===== src/rtl/division_dispatcher.sv =====
// -----------------------------------------------------------------------------
// division_dispatcher
//
// Front-end for the slow_division1 divider. Operand pairs arrive on a
// valid/ready input and are buffered in a small FIFO. One divide runs at a
// time: the dispatcher pops an entry, holds Nr/Dr on div_nr/div_dr, pulses
// div_start for one cycle and waits for a rising edge on div_done (or a
// timeout). The quotient/remainder land in a single output register that is
// drained with valid/ready.
//
// Optional feature macro: DIV_ZERO_BYPASS_EN
//   defined   : entries with Dr==0 never reach the divider; an error result
//               (Q=all ones, R=Nr, err=1) is produced the cycle after the pop.
//   undefined : Dr==0 is dispatched like any other operand pair.
//
// Parameters
//   WIDTH        operand/result width
//   DEPTH        operand FIFO entries (power of 2, >=2)
//   TIMEOUT_CYC  maximum WAIT cycles before the divide is abandoned (>=2)
//
// Ports
//   clk, reset            clock (rising edge), async active-high reset
//   in_valid/in_ready     operand handshake, in_ready = FIFO not full
//   in_nr, in_dr          dividend / divisor
//   div_start             one-cycle start pulse to the divider
//   div_nr, div_dr        operands to the divider, held from pop to next pop
//   div_done, div_q/r     divider completion flag and results
//   out_valid/out_ready   result handshake
//   out_q, out_r, out_err result and error flag (timeout / divide-by-zero)
//   busy                  FSM is not idle
//   level                 FIFO occupancy
// -----------------------------------------------------------------------------
module division_dispatcher #(
  parameter int WIDTH       = 4,
  parameter int DEPTH       = 4,
  parameter int TIMEOUT_CYC = 32
) (
  input  logic                     clk,
  input  logic                     reset,
  input  logic                     in_valid,
  output logic                     in_ready,
  input  logic [WIDTH-1:0]         in_nr,
  input  logic [WIDTH-1:0]         in_dr,
  output logic                     div_start,
  output logic [WIDTH-1:0]         div_nr,
  output logic [WIDTH-1:0]         div_dr,
  input  logic                     div_done,
  input  logic [WIDTH-1:0]         div_q,
  input  logic [WIDTH-1:0]         div_r,
  output logic                     out_valid,
  input  logic                     out_ready,
  output logic [WIDTH-1:0]         out_q,
  output logic [WIDTH-1:0]         out_r,
  output logic                     out_err,
  output logic                     busy,
  output logic [$clog2(DEPTH):0]   level
);

  localparam int AW = $clog2(DEPTH);
  localparam int CW = $clog2(TIMEOUT_CYC);

  typedef enum logic [1:0] {
    ST_IDLE   = 2'd0,
    ST_LAUNCH = 2'd1,
    ST_WAIT   = 2'd2
  } state_t;

  state_t r_state;
  state_t w_nextState;

  // FIFO storage and bookkeeping
  logic [WIDTH-1:0] r_memNr [DEPTH];
  logic [WIDTH-1:0] r_memDr [DEPTH];
  logic [AW-1:0]    r_wrPtr;
  logic [AW-1:0]    r_rdPtr;
  logic [AW:0]      r_level;

  // Divider-side registers
  logic [WIDTH-1:0] r_divNr;
  logic [WIDTH-1:0] r_divDr;
  logic             r_doneQ;
  logic [CW-1:0]    r_cnt;

  // Output slot
  logic             r_outValid;
  logic [WIDTH-1:0] r_outQ;
  logic [WIDTH-1:0] r_outR;
  logic             r_outErr;

  logic             w_full;
  logic             w_empty;
  logic             w_push;
  logic             w_pop;
  logic             w_outFree;
  logic [WIDTH-1:0] w_headNr;
  logic [WIDTH-1:0] w_headDr;
  logic             w_bypass;
  logic             w_bypassLoad;
  logic             w_complete;
  logic             w_timeout;

  // Full blocks pushes even if a pop happens in the same cycle, which keeps
  // in_ready a pure function of registered state.
  assign w_full   = (r_level == (AW+1)'(DEPTH));
  assign w_empty  = (r_level == '0);
  assign w_push   = in_valid && !w_full;
  assign in_ready = !w_full;
  assign level    = r_level;

  assign w_headNr = r_memNr[r_rdPtr];
  assign w_headDr = r_memDr[r_rdPtr];

  // The output slot counts as free when it is empty or draining this cycle,
  // so a new result can load on the same edge the old one leaves.
  assign w_outFree = !r_outValid || out_ready;

  // Pop only from IDLE: this guarantees a single divide in flight and that
  // the output slot is reserved for the popped entry's result.
  assign w_pop = (r_state == ST_IDLE) && !w_empty && w_outFree;

`ifdef DIV_ZERO_BYPASS_EN
  assign w_bypass = (w_headDr == '0);
`else
  assign w_bypass = 1'b0;
`endif

  assign w_bypassLoad = w_pop && w_bypass;

  // Completion is the rising edge of div_done, so a done flag the divider
  // still holds from the previous operation is not mistaken for this one.
  assign w_complete = (r_state == ST_WAIT) && div_done && !r_doneQ;
  assign w_timeout  = (r_state == ST_WAIT) && !w_complete &&
                      (r_cnt == CW'(TIMEOUT_CYC - 1));

  // FIFO storage is written without reset; only pointers/level define validity.
  always_ff @(posedge clk) begin
    if (w_push) begin
      r_memNr[r_wrPtr] <= in_nr;
      r_memDr[r_wrPtr] <= in_dr;
    end
  end

  // FIFO pointers wrap naturally because DEPTH is a power of two.
  always_ff @(posedge clk or posedge reset) begin
    if (reset) begin
      r_wrPtr <= '0;
      r_rdPtr <= '0;
      r_level <= '0;
    end else begin
      if (w_push) begin
        r_wrPtr <= r_wrPtr + AW'(1);
      end
      if (w_pop) begin
        r_rdPtr <= r_rdPtr + AW'(1);
      end
      case ({w_push, w_pop})
        2'b10:   r_level <= r_level + (AW+1)'(1);
        2'b01:   r_level <= r_level - (AW+1)'(1);
        default: r_level <= r_level;
      endcase
    end
  end

  // State register
  always_ff @(posedge clk or posedge reset) begin
    if (reset) begin
      r_state <= ST_IDLE;
    end else begin
      r_state <= w_nextState;
    end
  end

  // Next-state logic
  always_comb begin
    w_nextState = r_state;
    case (r_state)
      ST_IDLE: begin
        if (w_pop && !w_bypass) begin
          w_nextState = ST_LAUNCH;
        end
      end
      ST_LAUNCH: begin
        w_nextState = ST_WAIT;
      end
      ST_WAIT: begin
        if (w_complete || w_timeout) begin
          w_nextState = ST_IDLE;
        end
      end
      default: begin
        w_nextState = ST_IDLE;
      end
    endcase
  end

  // State-decoded outputs
  always_comb begin
    div_start = 1'b0;
    busy      = 1'b0;
    case (r_state)
      ST_LAUNCH: begin
        div_start = 1'b1;
        busy      = 1'b1;
      end
      ST_WAIT: begin
        busy = 1'b1;
      end
      default: begin
        div_start = 1'b0;
        busy      = 1'b0;
      end
    endcase
  end

  // Operands are captured at pop and held until the next pop.
  always_ff @(posedge clk or posedge reset) begin
    if (reset) begin
      r_divNr <= '0;
      r_divDr <= '0;
    end else if (w_pop) begin
      r_divNr <= w_headNr;
      r_divDr <= w_headDr;
    end
  end

  assign div_nr = r_divNr;
  assign div_dr = r_divDr;

  // Delayed div_done for edge detection
  always_ff @(posedge clk or posedge reset) begin
    if (reset) begin
      r_doneQ <= 1'b0;
    end else begin
      r_doneQ <= div_done;
    end
  end

  // Timeout counter: cleared in LAUNCH, counts WAIT cycles.
  always_ff @(posedge clk or posedge reset) begin
    if (reset) begin
      r_cnt <= '0;
    end else if (r_state == ST_LAUNCH) begin
      r_cnt <= '0;
    end else if ((r_state == ST_WAIT) && !w_complete && !w_timeout) begin
      r_cnt <= r_cnt + CW'(1);
    end
  end

  // Output register. Loads never collide with a pending result because the
  // slot was reserved at pop time; out_q/out_r are left untouched on drain.
  always_ff @(posedge clk or posedge reset) begin
    if (reset) begin
      r_outValid <= 1'b0;
      r_outQ     <= '0;
      r_outR     <= '0;
      r_outErr   <= 1'b0;
    end else if (w_complete) begin
      r_outValid <= 1'b1;
      r_outQ     <= div_q;
      r_outR     <= div_r;
      r_outErr   <= 1'b0;
    end else if (w_timeout) begin
      r_outValid <= 1'b1;
      r_outQ     <= '0;
      r_outR     <= '0;
      r_outErr   <= 1'b1;
    end else if (w_bypassLoad) begin
      r_outValid <= 1'b1;
      r_outQ     <= {WIDTH{1'b1}};
      r_outR     <= w_headNr;
      r_outErr   <= 1'b1;
    end else if (r_outValid && out_ready) begin
      r_outValid <= 1'b0;
    end
  end

  assign out_valid = r_outValid;
  assign out_q     = r_outQ;
  assign out_r     = r_outR;
  assign out_err   = r_outErr;

endmodule


===== config.mk =====
export PLATFORM = asap7
export DESIGN_NAME = division_dispatcher
export DESIGN_NICKNAME = d
export VERILOG_FILES = /design/src/rtl/division_dispatcher.sv
export SDC_FILE = /design/constraint.sdc
export NUM_CORES = 1
export LEC_CHECK = 0
export BUFFER_PORTS_ARGS = -buffer_cell BUFx2_ASAP7_75t_R
export CORE_MARGIN = 1
export CORE_UTILIZATION = 58
export CORNER = TC
export CTS_CLUSTER_SIZE = 40
export DETAILED_ROUTE_END_ITERATION = 6
export PLACE_DENSITY = 0.84
export SLEW_MARGIN = 20
export SYNTH_ARGS = -nofsm -noshare
export SYNTH_HDL_FRONTEND = slang
export SYNTH_SLANG_ARGS = --single-unit

===== constraint.sdc =====
# times in ps, capacitances in fF
create_clock -name clk -period 260 [get_ports clk]
set_input_delay 26 -clock clk [delete_from_list [all_inputs] [get_ports clk]]
set_output_delay 26 -clock clk [all_outputs]
set_load 5 [all_outputs]

==> run metrics, run 1 <==
vias in the first global route 3048; Clock Latency Late Sink 63 ps; # diodes 0; row cnt 32; Reg power frac 35.1%; Num Clock Sinks 65; die span in y 10.79 µm; synthesized flop and latch total 65; Tmin final 249.6 ps; period utilization 96.00%; Clock Root Buffer BUFx2; area of the multi-input gates 18.78 µm²; area leader, netlist DFFASRHQNx1; Fillers 383; via count 3316; Synth Area per Inst 0.1334 µm²; antenna-violating nets left 0; startpoint types register; DP Area 51.22 µm²; cell count after synthesis 336; M4 Wirelength 80 µm; Synth cell types 32; Max Slew Vio Count 0; worst hold path type input pin to register; critical path fanouts, max 6; area grow syn2layout 23.58%; MaxCap Viol Count 0; vias per cell 6.377; commonest non-fill, non-tap cell in the layout BUFx2; fmax 4007 MHz; Switching Share 37.79%; Worst EP arrival 224 ps; VDD IR max 7348 µV; ranking of synthesized cells by area DFFASRHQNx1, DFFHQNx1, AND3x1; DRT iter0 DRCs 98; most frequent cells in the layout BUFx2, INVx1, AND3x1, DFFASRHQNx1, TIEHIx1; htree depth 3; final setup fails 0; synthesized area 44.83 µm²; power per cell area 30050 nW/µm²; Seq/Total Area, Yosys 48.72%; leakage 41.02 nW; Final #Nets 472; Worst Path Class, Setup register to output pin; first-pass GRT wire length 1.394 mm; RSZ-0062 raised after global routing false; largest net degree at the start of global routing 34; Worst setup EP type output pin; Worst Clk Skew 5.950 ps; die area 116.4 µm²; final setup TNS 0 ps; gr ovfl total 0; Critical Path RT 234 ps; clock slew at reported path FFs 32 ps; Port Buffers 44; final hold slack 7.330 ps; share of post-route cells with drive strength above 1 39.04%; DRT Wirelength 859 µm; CTS max path bufs 2; top cell type's share of synthesized area 27.90%; Die W 10.79 µm; Initial Util 59.32%; Worst Tran Pin Value 100.4 ps; Clk pwr share 13.6%; outcome finished clean; wire length on M2 311 µm; final hold violations 0; worst rel slew slack 68.64%; core area 75.58 µm²; drt pass-1 iters 2; Comb power frac 51.3%; GPL Wtd Cong 0.5054; CTS Buf Count 9; M3 WL 446 µm; I/O pins 45; GRT Overall Usage 9.534%; Routed wire per std cell 1.652 µm; fin area 55.40 µm²; DRC 0; CTS tree built; internal power 1.036 mW; Storage cell area 21.84 µm²; synth warn 1; hpwl dp 602.7 µm; switching pwr 629.1 µW
## cell type report
type | count | share of cell area, %
tie | 33 | 2.605
multi-input combinational | 190 | 33.89
tap | 64 | 3.368
clock buffer | 14 | 3.053
clock inverter | 2 | 0.3158
timing repair buffer | 86 | 11.95
sequential | 65 | 39.42
inverter | 66 | 5.395
## sequential cells by signal (all words and copies together) (netlist names)
name and cells:
r_doneQ 1, div_dr 4, r_cnt 5, r_wrPtr 2, out_err 1, div_nr 4, r_rdPtr 2, out_r 4
out_valid 1, level 3, r_memNr 16, r_memDr 16, r_state 2, out_q 4
## synth_stat cells, drive strengths merged
library cell,count
AOI21,2
AOI211,1
NAND3,1
INV,66
AND2,7
TIEHI,1
XOR2,1
OR5,1
OR2,3
NAND2,25
AO21,42
NOR2,4
OR3,15
OR4,2
DFFHQN,32
BUF,14
AND5,1
AND4,1
OA21,12
OA211,21
OA31,1
DFFASRHQN,33
XNOR2,5
AND3,45
## worst max-delay path, stage by stage, from the launching register on
cell and delay (ps):
DFFASRHQNx1 66, BUFx3 29, INVx2 14, AND2x4 27
BUFx4f 24
## per-stage QoR
| stage | utilization (%) | std cells | setup WS [ps] | power (mW) |
|---|---|---|---|---|
| after floorplan | - | 368 | 19.81 | 1.288 |
| after global placement | 67.77 | 474 | 18.88 | 1.414 |
| after detailed placement | 67.77 | 474 | 17.67 | 1.429 |
| after CTS | 73.13 | 519 | 0.01643 | 1.657 |
| after global routing | 73.30 | 520 | 0.1353 | 1.717 |
| final | 73.30 | 520 | 10.41 | 1.665 |
## path summary, 6_finish.rpt
kind | start | to | slack [ps] | depth (start not counted)
setup / recovery | r_state[0]$_DFFE_PP0P_ | div_start | 10 | 4
hold / removal | out_ready | out_valid$_DFFE_PP0P_ | 7 | 4
setup reg to reg | level[0]$_DFFE_PP0P_ | r_memDr[2][0]$_DFFE_PP_ | 13 | 5
hold reg to reg | out_err$_DFFE_PP0P_ | out_err$_DFFE_PP0P_ | 56 | 1
max in group asynchronous | reset | r_rdPtr[0]$_DFFE_PP0P_ | 216 | 4
min in group asynchronous | reset | r_cnt[4]$_DFFE_PP0P_ | 10 | 4
## cells by family (layout without fill, tap and decap cells)
family / count (synthesis) / after routing / share of synthesized area, %
AND/OR/NAND/NOR: 105 / 105 / 21.14
buffers and inverters: 80 / 168 / 9.431
AO/OA/AOI/OAI: 79 / 79 / 18.44
flip-flops: 65 / 65 / 48.72
XOR/XNOR: 6 / 6 / 2.179
other: 1 / 33 / 0.09756
## power groups by stage
stage | registers (mW) | clock network, mW | logic [mW]
after floorplan | 0.595 | 0 | 0.693
after global placement | 0.596 | 0 | 0.818
after detailed placement | 0.599 | 0 | 0.830
after CTS | 0.586 | 0.227 | 0.844
after global routing | 0.593 | 0.237 | 0.888
final | 0.585 | 0.226 | 0.854
## timing repair
item                                    CTS  global route
endpoints found under the setup margin    1             2
gates resized for setup                   2             2
hold buffers                             29             0
setup buffers                             0             1
endpoints found under the hold margin    75             0
## layer usage
layer	GRT usage (%)	part of all wire, %	vias to the layer above
M1	-	-	1300
M2	20.96	36	1787
M3	20.04	52	203
M4	2.282	9.3	26
M5	3.222	2.4	0
M6	0	0	0
M7	0	0	-
Power figures use the tool's default switching activity.
==> run 2, diff against run 1 <==
==> constraint.sdc (replaced) <==
# times in ps, capacitances in fF
create_clock -name clk -period 240 [get_ports clk]
set_input_delay 24 -clock clk [delete_from_list [all_inputs] [get_ports clk]]
set_output_delay 24 -clock clk [all_outputs]
set_load 5 [all_outputs]
==> run 2 against run 1 <==
Compared with the run above:
- global-route usage rose by 0.24 points
- clock power rose by 7%
- sequential cell count did not move
- clock skew fell by 0.27 ps
- combinational power rose by 19%
- largest power group unchanged
- critical path depth did not move
- first-iteration DRC count fell by 33%
- the flow now finishes with violations (negative setup slack)
- highest routed layer unchanged
==> run metrics, run 2 (same netlist as run 1, synthesis figures left out) <==
CTS tree built; htree depth 3 (unchanged); core area 75.58 µm² (unchanged); critical path fanouts, max 2 (-4); Critical Path RT 216 ps (-18 ps); Regs by FF count r_memDr (16), r_memNr (16), r_cnt (5); DRC 0 (unchanged); die area 116.4 µm² (unchanged); Storage cell area 21.84 µm² (unchanged); row cnt 32 (unchanged); Worst EP arrival 224 ps (about the same); most frequent cells in the layout BUFx2, INVx1, AND3x1, DFFASRHQNx1, TIEHIx1; Clock Root Buffer BUFx2; VDD IR max 9212 µV (+25%); fmax 4036 MHz; GRT Overall Usage 9.778% (+0.24 points); vias per cell 6.371 (about the same); worst rel slew slack 67.88% (-0.76 points); first-pass GRT wire length 1.439 mm (+3.2%); Tmin final 247.8 ps; DRT iter0 DRCs 66 (-33%); die span in y 10.79 µm (unchanged); largest net degree at the start of global routing 34 (unchanged); RSZ-0062 raised after global routing true; final core utilization 76.99% (+3.7 points); hpwl dp 584.4 µm (-3.0%); Tot Pwr 1.889 mW (+13%); DRT Wirelength 885 µm (+3.0%); gr ovfl total 0 (unchanged); wire length on M2 306 µm (-1.6%); Max Slew Vio Count 0 (unchanged); via count 3453 (+4.1%); antenna-violating nets left 0 (unchanged); share of post-route cells with drive strength above 1 42.05% (+3.0 points); drt pass-1 iters 4 (+2); Num Clock Sinks 65 (unchanged); Worst Path Class, Setup register to output pin; area grow syn2layout 29.79%; final hold slack 1.037 ps (-6.293 ps); violated checks negative setup slack; Port Buffers 44 (unchanged); outcome complete, but fails checks; vias in the first global route 3115 (+2.2%); commonest non-fill, non-tap cell in the layout BUFx2; startpoint types register; CTS max path bufs 2 (unchanged); area of the multi-input gates 18.84 µm² (+0.31%); MaxCap Viol Count 0 (unchanged); worst hold path type input pin to asynchronous set/reset pin; Fillers 333 (-13%); power per cell area 32470 nW/µm² (+8.0%); clock slew at reported path FFs 38 ps (+6 ps); leakage 45.18 nW (+10%); M4 Wirelength 107 µm (+34%); Worst Slack Setup Final -7.787 ps (-18.20 ps); Initial Util 59.32% (unchanged); Die W 10.79 µm (unchanged); GPL Wtd Cong 0.5138 (+1.7%); pre-CTS WS 8.792 ps (-8.879 ps); Worst setup EP type output pin; period utilization 103.2%; M3 WL 451 µm (+1.1%); Worst Tran Pin Value 102.8 ps (+2.417 ps); Final #Nets 494 (+4.7%); CTS Buf Count 9 (unchanged); final setup fails 21 (+21); Worst Clk Skew 5.685 ps (-0.2658 ps); I/O pins 45 (unchanged); Routed wire per std cell 1.633 µm (-1.2%); final hold violations 0 (unchanged); # diodes 0 (unchanged); Clock Latency Late Sink 64 ps (about the same)
## run 2: cell types whose count changed in the layout (fill, tap and decap cells not counted), sizes merged
cell     previous run  this run
INV                68        70
BUF               100       119
CKINVDC             0         1
## run 2: stage by stage
step | instances | cell area [µm²] | setup TNS [ps]
CTS | 535 | 57.23 | -111.1
global placement | 483 | 52.07 | 0
floorplan | 368 | 46.23 | 0
finish | 542 | 58.19 | -75.20
detailed placement | 483 | 52.07 | 0
global route | 542 | 58.19 | -178.2
## run 2: routing by layer
layer	track usage [%]	part of all wire (%)	vias to the layer above
M7	0	0	-
M1	-	-	1345
M2	21.49	35	1840
M5	2.296	2.1	0
M4	3.244	12	23
M3	20.56	51	245
M6	0	0	0
## run 2: path summary, 6_finish.rpt
kind	from	to	slack (ps)	cells past startpoint
worst max-delay path	level[0]$_DFFE_PP0P_	in_ready	-8	4
worst min-delay path	reset	r_cnt[3]$_DFFE_PP0P_	1	4
worst max register to register	level[0]$_DFFE_PP0P_	r_memNr[1][2]$_DFFE_PP_	-6	6
worst min register to register	out_err$_DFFE_PP0P_	out_err$_DFFE_PP0P_	58	1
max in group asynchronous	reset	r_rdPtr[1]$_DFFE_PP0P_	199	4
min in group clk	in_nr[3]	r_memNr[2][3]$_DFFE_PP_	6	4
## run 2: area by class of cell
cell class                 count  area share, %
inverter                      66          5.162
clock inverter                 5          1.228
tap                           64          3.207
clock buffer                  11          2.230
tie                           33          2.481
sequential                    65          37.53
multi-input combinational    190          32.37
timing repair buffer         108          15.79
## run 2: worst max-delay path, stage by stage, from the launching register on
cell and delay, ps:
DFFASRHQNx1 74, INVx3 12, BUFx6f 18, OR3x1 30
BUFx3 25
## run 2: power breakdown
part	switching (mW)	internal, mW
registers	0.0721	0.559
logic	0.512	0.505
clock network	0.132	0.109
total	0.716	1.17
## run 2: repair_timing
action                     4_1_cts  5_1_grt
hold endpoints to repair        75        0
resized for setup               16        9
pin swaps                        1        5
hold buffers                    30        0
setup buffers                    6        7
setup endpoints to repair        4       45
